## config.mk

```make
export PLATFORM = ihp-sg13g2
export DESIGN_NAME = gps_multitap_correlator
export DESIGN_NICKNAME = d
export VERILOG_FILES = /design/src/rtl/gps_multitap_correlator.sv
export SDC_FILE = /design/constraint.sdc
export NUM_CORES = 1
export LEC_CHECK = 0
export ABC_AREA = 1
export BUFFER_PORTS_ARGS = -buffer_cell sg13g2_buf_2
export CORE_ASPECT_RATIO = 1.25
export CORE_UTILIZATION = 60
export CTS_CLUSTER_DIAMETER = 80
export CTS_CLUSTER_SIZE = 5
export DETAILED_ROUTE_END_ITERATION = 6
export PLACE_DENSITY = 0.81
export SYNTH_ARGS = -nofsm -noshare
export SYNTH_HDL_FRONTEND = slang
export SYNTH_SLANG_ARGS = --single-unit
```

## constraint.sdc

```tcl
create_clock -name clk -period 3.18 [get_ports clk]
set_clock_uncertainty 0.05 [all_clocks]
set_input_delay 0.477 -clock clk [delete_from_list [all_inputs] [get_ports clk]]
set_output_delay 0.477 -clock clk [all_outputs]
set_load 0.01 [all_outputs]
```

## src/rtl/gps_multitap_correlator.sv

```systemverilog
// Multi-tap GPS/Galileo code correlator: 1-bit IF sample mixed with a quadrature LO and per-tap delayed code,
// integrated over 1..16 epochs per tap and dumped to a CPU-read serial register with ready/overrun status.
module gps_multitap_correlator #(
  parameter int NTAPS      = 3,
  parameter int INTEG_BITS = 18,
  parameter int DLY_DEPTH  = 16,
  parameter int DLY_BITS   = 4
) (
  input  logic        clk,
  input  logic        rst,
  input  logic        sample,
  input  logic        lo_wr,
  input  logic        tap_wr,
  input  logic        intg_wr,
  input  logic [31:0] wdata,
  input  logic        code_in,
  input  logic        sub_strobe,
  input  logic        epoch,
  input  logic        shift,
  input  logic        rd_ack,
  output logic        sout,
  output logic        dump_rdy,
  output logic        overrun
);
  localparam int SER_W = 2 * NTAPS * INTEG_BITS;
  localparam logic [INTEG_BITS-1:0] PLUS1  = INTEG_BITS'(1);
  localparam logic [INTEG_BITS-1:0] MINUS1 = '1;

  logic [31:0]           lo_rate, lo_phase;
  logic                  lo_i, lo_q;
  logic [DLY_DEPTH-1:0]  dl;
  logic [DLY_BITS-1:0]   tap_off [NTAPS];
  logic [NTAPS-1:0]      di, dq;
  logic                  mix_vld, epoch_d;
  logic [3:0]            n_epochs_m1, ecnt;
  logic                  dump;
  logic [INTEG_BITS-1:0] acc_i [NTAPS];
  logic [INTEG_BITS-1:0] acc_q [NTAPS];
  logic [SER_W-1:0]      snap, ser;

  assign sout = ser[SER_W-1];

  always_comb begin
    lo_i = ~lo_phase[31];
    lo_q = lo_phase[31] ^ lo_phase[30];
    // A length write restarts the integration, so it suppresses any dump that would coincide.
    dump = epoch_d && !intg_wr && (ecnt == n_epochs_m1);
    snap = '0;
    for (int k = 0; k < NTAPS; k++) begin
      snap[SER_W-1-(2*k)*INTEG_BITS -: INTEG_BITS]   = acc_i[k];
      snap[SER_W-1-(2*k+1)*INTEG_BITS -: INTEG_BITS] = acc_q[k];
    end
  end

  always_ff @(posedge clk) begin
    if (rst) begin
      lo_rate  <= '0;
      lo_phase <= '0;
      dl       <= '0;
      di       <= '0;
      dq       <= '0;
      mix_vld  <= 1'b0;
      epoch_d  <= 1'b0;
      for (int k = 0; k < NTAPS; k++) tap_off[k] <= DLY_BITS'(2 * k);
    end else begin
      if (lo_wr) lo_rate <= wdata;
      lo_phase <= lo_phase + lo_rate;
      if (sub_strobe) dl <= {dl[DLY_DEPTH-2:0], code_in};
      for (int k = 0; k < NTAPS; k++) begin
        if (tap_wr && wdata[18:16] == 3'(k)) tap_off[k] <= wdata[DLY_BITS-1:0];
        di[k] <= sample ^ dl[tap_off[k]] ^ lo_i;
        dq[k] <= sample ^ dl[tap_off[k]] ^ lo_q;
      end
      // Mixer output is meaningless in the first cycle out of reset.
      mix_vld <= 1'b1;
      epoch_d <= epoch;
    end
  end

  always_ff @(posedge clk) begin
    if (rst) begin
      n_epochs_m1 <= '0;
      ecnt        <= '0;
      ser         <= '0;
      dump_rdy    <= 1'b0;
      overrun     <= 1'b0;
      for (int k = 0; k < NTAPS; k++) begin
        acc_i[k] <= '0;
        acc_q[k] <= '0;
      end
    end else begin
      if (intg_wr) begin
        n_epochs_m1 <= wdata[3:0];
        ecnt        <= '0;
      end else if (epoch_d) begin
        ecnt <= dump ? 4'd0 : ecnt + 4'd1;
      end

      for (int k = 0; k < NTAPS; k++) begin
        if (intg_wr) begin
          acc_i[k] <= '0;
          acc_q[k] <= '0;
        end else if (mix_vld) begin
          // On a dump the current cycle's chip seeds the next integration.
          acc_i[k] <= (dump ? '0 : acc_i[k]) + (di[k] ? MINUS1 : PLUS1);
          acc_q[k] <= (dump ? '0 : acc_q[k]) + (dq[k] ? MINUS1 : PLUS1);
        end
      end

      if (dump) ser <= snap;
      else if (shift) ser <= {ser[SER_W-2:0], 1'b0};

      if (dump) begin
        dump_rdy <= 1'b1;
        if (dump_rdy && !rd_ack) overrun <= 1'b1;
      end else if (rd_ack) begin
        dump_rdy <= 1'b0;
        overrun  <= 1'b0;
      end
    end
  end
endmodule
```

# Yosys cells after proc, flatten, opt, wreduce, memory -nomap -nowiden
# Memory sizes are Yosys's and may differ from the RTL's.
# Cells that the tools add are included.
# totals
register_bits	206
latch_bits	0
mem_bits_rw	120
rom_bits	0
word_cells	128
n_memories	3
# classes
add_sub_neg	8
multipliers	0
div	0
order_cmp	3
n_eq_ne	4
shift	0
mux	59
bitwise	26
reduce_logical	13
# memory_table
name	depth	width	read_ports	rd_clocked_by_memory_dff	write_ports	line	source
acc_i	3	18	3	0	3	37	logic [INTEG_BITS-1:0] acc_i [NTAPS];
acc_q	3	18	3	0	3	38	logic [INTEG_BITS-1:0] acc_q [NTAPS];
tap_off	3	4	3	0	3	32	logic [DLY_BITS-1:0] tap_off [NTAPS];
# ops
operator	count
2-to-1 mux 18 bit	24
2-to-1 mux 108 bit	2
adder 18 bit	6
adder 32 bit	1
2-to-1 mux 1 bit	26
2-to-1 mux 4 bit	4
< comparator 4 x 5 -> 1 bit (second input constant)	3
bitwise OR 1 bit	15
binary-select mux 1 bit (select 4 bit)	3
bitwise XOR 1 bit	10
logical AND 1 bit	6
adder 4 x 1 -> 4 bit (second input constant)	1
== test 4 bit	1
nonzero test 2 bit	2
== test 3 x 1 -> 1 bit (second input constant)	1
== test 3 x 2 -> 1 bit (second input constant)	1
logical NOT 3 bit	1
logical NOT 1 bit	2
inequality test 2 x 1 -> 1 bit (second input constant)	1
AND reduction 2 bit	1
OR reduction 2 bit	1
NOT 1 bit	1

# Logic depth before layout (Yosys ltp)
# Gate-level depths: netlist of run 1.
# logic_depth
ltp_word	6
ltp_mapped	37

# Worst setup path after synthesis of run 1
# Ideal clock, no wire load.
# synth_path
path_type	input -> register
from	input intg_wr
to	memory acc_q[0][16]
t_arrival_ps	2441
required_ps	3013
slack_ps	571
stages	28
n_path_buf	4
path_cell_list	buf_8 -> nor4_2 -> nand2_2 -> buf_16 -> inv_16 -> buf_16 -> buf_16 -> nor3_2 -> nor2_2 -> nor2b_2 -> nand2_2 -> nand2_2 -> and2_2 -> nand2_2 -> nand2_2 -> nand2_2 -> o21ai_1 -> nand3_1 -> nand2_2 -> nand3_1 -> nand2_2 -> nand2_2 -> o21ai_1 -> nand3_1 -> nand2_1 -> xor2_1 -> nand2_1 -> nand2_1
# synth_lines
item	line	source
from (decl)	14	input logic intg_wr,
to (decl)	38	

==> results.txt, run 1 <==
The flow ran to the end, but the final reports show violations. The checks that failed: fanout limit. The die covers 78,070 µm². The area share of the largest cell type after synthesis came out at 0.4463. Entering global routing, the biggest net connects 17 pins. The count of nets left with antenna violations once routing finished came out at 0.

The complex-gate fraction of the synthesized area works out to 0.1998. The number of well taps was 0; the worst-case vdd ir drop was 5.729 mV. Setup repair after global routing left no endpoint under its margin. The worst setup path is launched from a flip-flop. For the pin with the worst max-slew slack, the measured transition is 0.3823 ns. The power per cell area came out at 305.7 nW/µm². Main combinational cell family by area after synthesis: simple AND/OR/NAND/NOR gates.

By count the netlist is led by sg13g2_o21ai_1, sg13g2_a21oi_1, sg13g2_dfrbpq_1. Detailed placement finished with a half-perimeter wire length of 47,750 µm. The worst setup path category is reg -> reg. Reported max-cap violation count: 0. Among all flip-flop cells after synthesis, the most frequent one is sg13g2_dfrbpq_1. The parity-gate share of the synthesized area counting xor and xnor cells is 0.03610. The share of the cycle needed by the critical path after routing is 0.8982. The clock period minus final worst setup slack was 2.856 ns; the total number of clock tree sinks was 326. At the placement stage, the worst setup path has a slack of 0.1226 ns. Hold timing on the final database bottoms out at a slack of 0.1878 ns.

The internal power of the cells totals 10.58 mW. Relative to the synthesized area, the layout overhead comes to 19.61%. TritonCTS built the clock tree. The port buffer count works out to 45. The standard cell core area was 58,490 µm². The most common cell in the synthesized netlist is sg13g2_o21ai_1. In this run the worst path has a maximum fanout of 8.

At the worst endpoint, the arrival time is 3.07 ns. Yosys attributes the largest share of cell area to sg13g2_dfrbpq_1, sg13g2_o21ai_1, sg13g2_a21oi_1, sg13g2_nor2_1, sg13g2_nand3_1. The run gives 18.35k as the count of vias placed by the detailed router. The die is 253.4 µm wide. Setup slack closes at 0.3236 ns. The fraction of final layout cells with drive strength greater than 1 works out to 0.1059. Pin placement for this block handled 46 I/O pins. The number of antenna diodes in the final layout is 0. The path class of the tightest hold or removal check is in -> reg.

The final setup TNS was 0 ns; the number of max-fanout violations in the final report was 1. Summing every instance area after synthesis gives 35,780 µm². The worst setup path is captured at a flip-flop. The number of setup buffers added after CTS is 0.

At the later pin of the worst-skew pair, clock insertion delay measures 0.40 ns. The tools report the routability congestion estimate as 0.4842. For this design the total switching power over the nets is 2.504 mW. The starting density of the core came out at 0.6118. The floorplan step set the die height to 308.0 µm. For the total of warnings raised by yosys, the log shows 1. The logs give 3 for the maximum count of clock buffers along a single path and 0.089 for the combinational cell fraction of total power. After global routing the overflow that remains totals 0. In this run the mean area of a mapped cell was 14.09 µm². Summed over all layers, the routed wires come to 64,870 µm. The post-synthesis simple-gate area fraction is 0.2321, and the sequential-to-total area share from yosys stat is 0.4463. The first global-routing pass estimated 106,900 µm of wire. After detailed routing, the number of vias per cell comes to 5.996. After clock tree synthesis, the flow added hold-fix buffers numbering 0. Synthesis produced a netlist whose cell count is 2,539.

Data on the critical path is required at its endpoint by 3.40 ns. The first-pass iteration count of the detailed router is 5, and the count of unique library cells instantiated by Yosys is 37. The share of total power consumed by net switching came out at 0.1914.

TritonCTS created 83 clock buffers. The total power after layout was 13.08 mW. The wire length per cell came out at 21.20 µm. The largest total area in the synthesized netlist belongs to sg13g2_dfrbpq_1. The run gives 4 as the count of H-tree levels built during CTS. The number of global-route vias before repair was 17.59k. The overall global routing resource usage was 0.1093; the clock-pin slew reported for the worst setup and hold paths after clock tree synthesis was 0.02 ns. The count of final hold-check violations is 0.

Derived from the worst setup path, the maximum achievable clock frequency is 0.3501 GHz. The tools report the portion of total power attributed to sequential cells as 0.450. Clock tree synthesis selected as its root buffer the cell sg13g2_buf_8. The finished layout holds 3,060 standard cells, fillers aside. The detailed router finished its first iteration with 1,145 violations.

The number of nets at the end of the flow is 3,089. For this design the static power due to leakage is 1271 nW. The logs give 0.461 for the part of the total power dissipated in the clock network and 0.8475 for the worst-case headroom to the max-slew limit. The total setup violations reported at the end of the flow is 0, and the placed instance count is 2,961. The mux share of post-synthesis cell area was 0; the number of remaining DRC errors was 0. Gates resized during post-CTS repair numbered 0. For the initial antenna violation count, the log shows 0.

The final number of max-transition violations was 0; the register bit total from synthesis was 326. After floorplanning, the core was divided into 71 placement rows.
flip-flops by register name, indices dropped and copies added, names as in the netlist:
signal       count
ser            108
acc_i           54
acc_q           54
lo_phase        32
lo_rate         32
dl              16
tap_off         12
ecnt             4
n_epochs_m1      4
di               3
dq               3
dump_rdy         1
epoch_d          1
mix_vld          1
overrun          1
worst paths after layout:
check / slack [ns] / to / from / depth (start not counted)
worst max-delay path: 0.32 / acc_i[2][17]$_SDFFCE_PN0P_ / ecnt[1]$_SDFFE_PP0P_ / 25
worst min-delay path: 0.19 / epoch_d$_SDFF_PP0_ / epoch / 2
worst max register to register: 0.32 / acc_i[2][17]$_SDFFCE_PN0P_ / ecnt[1]$_SDFFE_PP0P_ / 25
worst min register to register: 0.25 / acc_i[2][16]$_SDFFCE_PN0P_ / acc_i[2][16]$_SDFFCE_PN0P_ / 2
logic make-up (layout without fill, tap and decap cells):
kind of cell	count (synthesis)	after routing
AO/OA/AOI/OAI	767	767
XOR/XNOR	89	89
buffers and inverters	393	589
flip-flops	326	326
other	1	326
AND/OR/NAND/NOR	963	963
per-stage QoR:
stage / cell area (µm²) / util
floorplan: 38140 / -
global placement: 38390 / 0.6565
detailed placement: 38390 / 0.6565
CTS: 42800 / 0.7318
global route: 42800 / 0.7318
finish: 42800 / 0.7318
power by group through the flow:
| stage | clock network [mW] | logic (mW) | registers (mW) |
|---|---|---|---|
| final | 6.03 | 1.16 | 5.89 |
| after global placement | 0 | 1.07 | 5.92 |
| after global routing | 6.24 | 1.29 | 5.90 |
| after CTS | 6.07 | 1.14 | 5.89 |
| after detailed placement | 0 | 1.12 | 5.93 |
| after floorplan | 0 | 0.932 | 5.89 |
layout by cell type (no fill, tap or decap), types with 7 or more instances in the layout:
cell / instances
sg13g2_inv_1: 223
sg13g2_nand2_1: 204
sg13g2_buf_16: 96
sg13g2_a221oi_1: 19
sg13g2_nand2b_1: 13
sg13g2_nand3_1: 188
sg13g2_inv_2: 8
sg13g2_nor2b_1: 14
sg13g2_nor2b_2: 10
sg13g2_dfrbpq_1: 326
sg13g2_buf_2: 54
sg13g2_nand2_2: 96
sg13g2_a21o_1: 16
sg13g2_tiehi: 326
sg13g2_a21oi_1: 330
sg13g2_xor2_1: 15
sg13g2_nor3_1: 45
sg13g2_and2_1: 7
sg13g2_nor2_2: 31
sg13g2_buf_1: 198
sg13g2_o21ai_1: 395
sg13g2_nor2_1: 304
sg13g2_xnor2_1: 74
sg13g2_nand3b_1: 12
sg13g2_and3_1: 23
critical path: stages (launching register included):
cell	delay [ns]
sg13g2_dfrbpq_1	0.21
sg13g2_inv_4	0.04
sg13g2_nor2_2	0.03
sg13g2_nor4_2	0.17
sg13g2_nand2_2	0.26
sg13g2_inv_16	0.06
sg13g2_buf_1	0.13
sg13g2_buf_1	0.21
sg13g2_nor3_1	0.12
sg13g2_nor2_2	0.11
sg13g2_nand3_1	0.10
sg13g2_nand2_1	0.07
sg13g2_nand3_1	0.08
sg13g2_nand2_1	0.08
sg13g2_nand3_1	0.11
sg13g2_nand2_2	0.06
sg13g2_nand3_1	0.07
sg13g2_nand2_1	0.08
sg13g2_nand3_1	0.10
sg13g2_nand2_2	0.06
sg13g2_nand3_1	0.07
sg13g2_nand2b_1	0.10
sg13g2_nand3_1	0.11
sg13g2_nand2_1	0.06
sg13g2_xor2_1	0.10
sg13g2_o21ai_1	0.06
final cells by class:
cell class,count,area [µm²]
clock buffer,98,4402
clock inverter,1,5.443
fill,2632,15690
inverter,237,1366
multi-input combinational,1819,16750
sequential,326,15970
tie,326,2366
timing repair buffer,253,1941
routing by layer:
metal,share of wire,vias to the layer above,GRT usage,wire [µm]
Metal5,0,-,0,0
Metal4,0.054,0,0.004833,3485
Metal3,0.38,656,0.1451,24450
Metal2,0.57,8247,0.3067,36930
Metal1,-,9446,-,-
Power figures use the tool's default switching activity.
==> run 2: changes to the inputs <==
RECOVER_POWER = 25   (was not set)
==> run 2 against run 1 <==
Against the previous run: the run still ends with fanout limit unresolved; via count shrank 0.17%; sequential share of layout area barely moved; total power about the same; highest routed layer is now Metal5.
==> results.txt, run 2 (same netlist as run 1, synthesis figures left out) <==
The logs give 0 for the initial antenna violation count and 0 for the total of hold buffers inserted after clock tree synthesis. For the count of final hold-check violations, the log shows 0. The number of setup buffers added after CTS was 0; the count of vias placed by the detailed router was 18.32k. The run gives 5.729 mV as the worst-case vdd ir drop. The routability congestion estimate was 0.4842.

Fill cells in the final layout number 2,643. The worst setup path is launched from a flip-flop. Summed over all nets, wire length on Metal4 after detailed routing comes to 3411 µm. Number of clock buffers inserted by TritonCTS: 83. The combinational cell fraction of total power is 0.089.

For this design the static power due to leakage is 1270 nW. The logs give 0.450 for the portion of total power attributed to sequential cells and 58,490 µm² for the standard cell core area. The area taken by flip-flops and latches is 15,970 µm², and the per-cell via count in the routed design is 5.986. The wire-length estimate of the detail-placed layout is 47,750 µm. Metal2 usage: 0.3067. The final layout contains 3,089 nets. The number of gates resized after CTS was 0. Cell internal power was estimated by the tool at 10.58 mW. Before antenna repair, the detailed router went through 5 iterations. The critical path ends at acc_i[2][17]$_SDFFCE_PN0P_. The routed design could run at a clock period as short as 2.863 ns. The flow ran to the end, but the final reports show violations.

The actual slew at the worst max-slew pin was 0.3790 ns; the port buffer count was 45. The Metal4 usage in global routing is 0.004833. The worst hold path begins at epoch. The number of inserted diodes is 0.

For the overall global routing resource usage, the log shows 0.1093. The number of global-route vias before repair was 17.59k; the maximum number of pins on one net before global-route repair was 17. In the detailed route, the total length drawn on Metal3 is 24,440 µm. The floorplan step set the die width to 253.4 µm. Based on the critical path, the design can be clocked at up to 0.3492 GHz.

Metal3 usage in global routing: 0.1451. The die height was 308.0 µm; the signal arrival time at the worst endpoint was 3.08 ns. 46 I/O pins were placed. Leading cell type in the layout, fill and taps excluded: sg13g2_o21ai_1. Power per cell area: 305.9 nW/µm². The register with the most flip-flops in the layout has 108 of them.

Tracing the worst setup path back leads to its startpoint at ecnt[1]$_SDFFE_PP0P_. Type of the tightest min-delay check: in -> reg. The endpoint identified for the worst register-to-register timing path is acc_i[2][17]$_SDFFCE_PN0P_.

After detailed routing, the wire length on Metal2 is 37,010 µm. The run gives 0 ns as the final setup TNS. Final core utilization: 0.7312. The count of H-tree levels built during CTS came out at 4. For the worst flop-to-flop path, the logic depth is 25.

The number of design-rule violations left by the first detailed-router iteration was 1,215; the clock-pin slew reported for the worst setup and hold paths after clock tree synthesis was 0.02 ns. The layer flagged by global routing as most heavily used is Metal2. Share of total power consumed by net switching: 0.1912. The largest fanout on the critical path was 8; the required time of the critical path was 3.40 ns. The worst setup path category is reg -> reg.

The logs give 0.8488 for the worst-case headroom to the max-slew limit and 0.40 ns for the clock latency of the later-clocked register in the worst-skew pair. The share of the cycle needed by the critical path after routing was 0.9005. Across all hold checks on the routed design, the worst slack comes to 0.1872 ns. The worst register-to-register path begins at ecnt[1]$_SDFFE_PP0P_.

Fraction of final layout cells with drive strength greater than 1: 0.1020. The largest register by flop count was ser. The type of element capturing the critical path is a flip-flop.

The area growth from synthesis to layout is 19.52%. The total setup violations reported at the end of the flow was 0; the maximum count of clock buffers along a single path was 3. Max-cap violations in this run came to 0. The final number of max-transition violations was 0. Summed over all layers, the routed wires come to 64,870 µm. In this run the remaining antenna-violating nets after routing total 0.

The tools report the setup slack on the worst flop-to-flop path as 0.32 ns. CTS saw 326 sinks. The wire length per cell was 21.20 µm.

Number of well taps: 0. The final reports fail on fanout limit. The run gives 0.6118 as the starting density of the core. Setup repair after global routing left no endpoint under its margin. In this run the core area contains 71 standard-cell rows. After detailed routing, the number of remaining DRC violations is 0. Wire length of the first global-routing pass: 106,900 µm. Summing all multi-input logic gate instances after layout gives 16,730 µm². In the final layout, the registers with the most flip-flops are ser x108, acc_i x54, acc_q x54. After global routing the overflow that remains totals 0. Leaving out fill and tap cells, the most frequent cells in the layout are sg13g2_o21ai_1, sg13g2_a21oi_1, sg13g2_dfrbpq_1, sg13g2_tiehi, sg13g2_nor2_1.

The cell sitting at the root of the clock tree is a sg13g2_buf_8. The reported net switching power was 2.501 mW; the number of max-fanout violations in the final report was 1. The tools report the floorplan die area as 78,070 µm².

The part of the total power dissipated in the clock network was 0.461. TritonCTS built the clock tree.
==> run 2: changes by cell type in the layout (fill, tap and decap cells not counted) <==
cell	before	now
sg13g2_buf_1	198	204
sg13g2_buf_2	54	48
sg13g2_nand2_1	204	209
sg13g2_nand2_2	96	91
sg13g2_nor2b_1	14	15
sg13g2_nor2b_2	10	9
==> run 2: metal layers <==
layer | up-vias | share of wire
Metal5 | - | 0.000077
Metal4 | 2 | 0.053
Metal3 | 644 | 0.38
Metal2 | 8227 | 0.57
Metal1 | 9444 | -
==> run 2: worst min path at each step <==
stage                                      endpoint  cells past startpoint  slack [ns]
after floorplan           acc_i[2][0]$_SDFFCE_PN0P_                      2        0.22
after global placement    acc_q[0][0]$_SDFFCE_PN0P_                      2        0.23
after detailed placement  acc_q[1][0]$_SDFFCE_PN0P_                      2        0.24
after CTS                        epoch_d$_SDFF_PP0_                      2        0.15
after global routing             epoch_d$_SDFF_PP0_                      2        0.14
final                            epoch_d$_SDFF_PP0_                      2        0.19
==> run 2: per-stage QoR <==
step	instances	setup slack [ns]	total power, mW	area (µm²)
global route	3060	0.04653	13.44	42770
finish	3060	0.3166	13.08	42770
detailed placement	2961	0.1226	7.047	38390
global placement	2961	0.2560	6.993	38390
floorplan	2864	0.5713	6.820	38140
CTS	3060	0.3660	13.10	42800
==> run 2: worst max-delay path, cell delays in order, from the launching register on <==
cell,delay (ns)
sg13g2_dfrbpq_1,0.21
sg13g2_inv_4,0.04
sg13g2_nor2_2,0.03
sg13g2_nor4_2,0.17
sg13g2_nand2_2,0.26
sg13g2_inv_16,0.06
sg13g2_buf_1,0.13
sg13g2_buf_1,0.21
sg13g2_nor3_1,0.12
sg13g2_nor2_2,0.11
sg13g2_nand3_1,0.10
sg13g2_nand2_1,0.07
sg13g2_nand3_1,0.08
sg13g2_nand2_1,0.08
sg13g2_nand3_1,0.11
sg13g2_nand2_2,0.06
sg13g2_nand3_1,0.07
sg13g2_nand2_1,0.08
sg13g2_nand3_1,0.10
sg13g2_nand2_2,0.06
sg13g2_nand3_1,0.07
sg13g2_nand2b_1,0.10
sg13g2_nand3_1,0.11
sg13g2_nand2_1,0.06
sg13g2_xor2_1,0.10
sg13g2_o21ai_1,0.06
==> run 2: area by class of cell <==
type | instances | area share
clock buffer | 98 | 0.1029
clock inverter | 1 | 0.0001273
inverter | 237 | 0.03195
multi-input combinational | 1819 | 0.3911
sequential | 326 | 0.3734
tie | 326 | 0.05532
timing repair buffer | 253 | 0.04514
==> run 2: power by group through the flow <==
stage	sequential [mW]	combinational (mW)	clock (mW)
floorplan	5.89	0.932	0
global placement	5.92	1.07	0
detailed placement	5.93	1.12	0
CTS	5.89	1.14	6.07
global route	5.90	1.29	6.24
finish	5.89	1.16	6.03
==> run 3: changes to the inputs <==
CELL_PAD_IN_SITES_DETAIL_PLACEMENT = 2   (was not set)
CELL_PAD_IN_SITES_GLOBAL_PLACEMENT = 2   (was not set)
CORE_UTILIZATION = 41   (was 60)
PLACE_DENSITY = 0.84   (was 0.81)
==> run 3 against run 2 <==
Against the previous run: the run still ends with fanout limit unresolved; highest routed layer unchanged; critical path depth did not move; register-to-register slack got worse by 0.04 ns; die area rose by 40%; count of clock-buffer cells in the layout fell by 1; critical path type unchanged; sequential cell count did not move; combinational power rose by 4%; worst hold slack improved by 0.054 ns.
==> results.txt, run 3 (same netlist as run 1, synthesis figures left out) <==
The run finished, with violations left. The checks that failed: fanout limit. In this design, the critical path's most frequently occurring cell is sg13g2_nand2_2. For this run, the detailed router's first-pass iteration total came to 5.

The worst-case headroom to the max-slew limit was 0.8118; the number of remaining DRC errors was 0. The register with the most flip-flops in the layout has 108 of them. The power per cell area is 308.9 nW/µm², and the post-placement setup slack is 0.01753 ns. The floorplan die area is 109,300 µm². Data on the critical path arrives at its endpoint at 3.05 ns. The worst hold path passes through 2 cells. The logs give 0.32 ns for the clock latency of the later-clocked register in the worst-skew pair and 3 for the maximum count of clock buffers along a single path.

The first global-routing pass estimated 128,800 µm of wire. The fraction of final layout cells with drive strength greater than 1 was 0.1032. For the initial antenna violation count, the log shows 0.

The starting density of the core is 0.4129, and the delay contributed by the slowest stage of the critical path is 0.21 ns. Data on the critical path is required at its endpoint by 3.33 ns. Counting every sink on the clock net gives 326.

Wire segments on Metal4 add up to 1415 µm in the final route. The clock period could shrink to 2.902 ns. After detailed routing, the number of vias per cell comes to 5.865. The tree is rooted in a sg13g2_buf_16. The slowest stage of the critical path is the sg13g2_dfrbpq_1 cell. The worst-case vdd ir drop is 6.438 mV, and the actual slew at the worst max-slew pin is 0.4718 ns. The worst setup path is captured at a flip-flop. After detailed routing, the wire length on Metal2 is 50,020 µm.

The category of the worst setup path launch point is a flip-flop. The HPWL after detailed placement is 58,910 µm. In this run the worst hold path is classified as reg -> reg.

Summing all non-filler instances in the final layout gives an area of 42,830 µm². In this run the core area contains 87 standard-cell rows. After clock tree synthesis, the repair step resized 0 gates. After detailed placement, the design holds a cell count of 2,960. The run gives 0 as the global-route congestion overflow total.

Setup repair after global routing left no endpoint under its margin. Once routing completed, OpenROAD measured the worst setup slack at 0.2782 ns. The total buffers and inverters traversed by the critical path was 4; the number of inserted diodes was 0. Dividing the detail-routed wire length by the instance count gives 26.37 µm. The peak clock frequency supported by timing came out at 0.3446 GHz.

The worst hold path begins at acc_q[0][0]$_SDFFCE_PN0P_. Summed over all cells, the static leakage comes to 2908 nW. The cell area reported after detailed placement was 38,420 µm²; the number of nets at the end of the flow was 3,090. TritonCTS built the clock tree. The run gives 17.95k as the count of vias placed by the detailed router. Number of max-fanout violations in the final report: 1. The count of H-tree levels built during CTS was 4; the final setup TNS was 0 ns.

Setup violations remaining at the end of the flow were counted as 0. Buffers placed on the I/O ports in this run total 45. The run gives 0.09635 as the overall global routing resource usage. Across the run, the number of max-cap violations was 0. The flow inserted 0 tap cells. Clock-pin slew was measured on the worst setup and hold paths at 0.02 ns.

The tools report the maximum number of pins on one net before global-route repair as 17. The largest fanout on the critical path works out to 8. The worst setup path is of the reg -> reg kind. The path with the worst hold slack has its endpoint at acc_q[0][0]$_SDFFCE_PN0P_. The setup check on the worst reg-to-reg path leaves a slack of 0.28 ns. Standard cell core area: 86,660 µm². Capture point of the worst reg-to-reg path: acc_i[2][16]$_SDFFCE_PN0P_. Measured in cells, the most critical reg-to-reg path has a length of 25. Highest routed metal layer: Metal5. In this run the critical register-to-register path is launched from n_epochs_m1[2]$_SDFFE_PP0P_. The share of the cycle needed by the critical path after routing is 0.9125, and the number of global-route vias before repair is 19.21k.

The run gives 3,061 as the number of standard cells in the final layout excluding fillers. The number of clock buffers inserted by TritonCTS came out at 83. The final number of max-transition violations is 0.

From synthesis to final layout, the design area changed by 19.69%. The I/O pin total is 46. For the count of final hold-check violations, the log shows 0.

The floorplan step set the die width to 299.2 µm. In the final layout, the registers with the most flip-flops are ser x108, acc_i x54, acc_q x54. The detail route stage leaves a number of antenna-violating nets equal to 0.

The die is 365.3 µm tall. The library cells used most frequently in the layout, excluding fill and tap cells, are sg13g2_o21ai_1, sg13g2_a21oi_1, sg13g2_dfrbpq_1, sg13g2_tiehi, sg13g2_nor2_1. The congestion estimate from routability-driven global placement came to 0.4766. The routed design uses 29,240 µm of Metal3 wire. The critical path's top delay family is simple AND/OR/NAND/NOR gates. The wire length after detailed routing came out at 80,710 µm.

Largest register by flop count: ser. Number of design-rule violations left by the first detailed-router iteration: 898. Leaving out fill and tap cells, the most frequent cell in the layout is sg13g2_o21ai_1. Hold repair after CTS inserted 0 buffers.
run 3: how the worst max path moves through the flow:
| stage | from | endpoint | slack, ns | depth (start not counted) |
|---|---|---|---|---|
| detailed placement | intg_wr | acc_q[1][17]$_SDFFCE_PN0P_ | 0.02 | 26 |
| CTS | ecnt[1]$_SDFFE_PP0P_ | acc_i[0][16]$_SDFFCE_PN0P_ | 0.18 | 26 |
| global route | n_epochs_m1[2]$_SDFFE_PP0P_ | acc_i[2][17]$_SDFFCE_PN0P_ | 0.04 | 28 |
| global placement | intg_wr | acc_i[2][16]$_SDFFCE_PN0P_ | 0.20 | 25 |
| finish | n_epochs_m1[2]$_SDFFE_PP0P_ | acc_i[2][16]$_SDFFCE_PN0P_ | 0.28 | 25 |
| floorplan | intg_wr | acc_q[0][16]$_SDFFCE_PN0P_ | 0.57 | 28 |
run 3: repair_timing:
action,in CTS,in global routing
setup buffers,0,2
endpoints found under the hold margin,0,0
setup endpoints to repair,0,6
run 3: metrics by stage:
| stage | hold slack (ns) | utilization | total power, mW |
|---|---|---|---|
| floorplan | 0.2167 | - | 6.820 |
| global placement | 0.2284 | 0.4433 | 7.039 |
| detailed placement | 0.2340 | 0.4433 | 7.112 |
| CTS | 0.1894 | 0.4943 | 13.27 |
| global route | 0.1911 | 0.4942 | 13.63 |
| finish | 0.2412 | 0.4942 | 13.23 |
run 3: metal layers:
| metal | vias up | global-route usage |
|---|---|---|
| Metal4 | 2 | 0.0009744 |
| Metal5 | - | 0 |
| Metal3 | 227 | 0.1269 |
| Metal1 | 9444 | - |
| Metal2 | 8280 | 0.2725 |
run 3: power by group:
group / internal [mW] / switching, mW
clock network: 4.41 / 1.70
logic: 0.367 / 0.843
registers: 5.80 / 0.0982
run 3: area by class of cell:
class                           count  area, µm²
Multi-Input combinational cell   1819      16730
Sequential cell                   326      15970
Clock buffer                       97       4400
Inverter                          237       1366
Clock inverter                      2      14.52
Tie cell                          326       2366
Fill cell                        5698      43830
Timing Repair Buffer              254       1987
run 3: worst min-delay path, delay by kind of cell, from the launching register on:
family / cells / cell delay (ns)
flops: 1 / 0.17
simple gates: 1 / 0.04
compound gates: 1 / 0.04
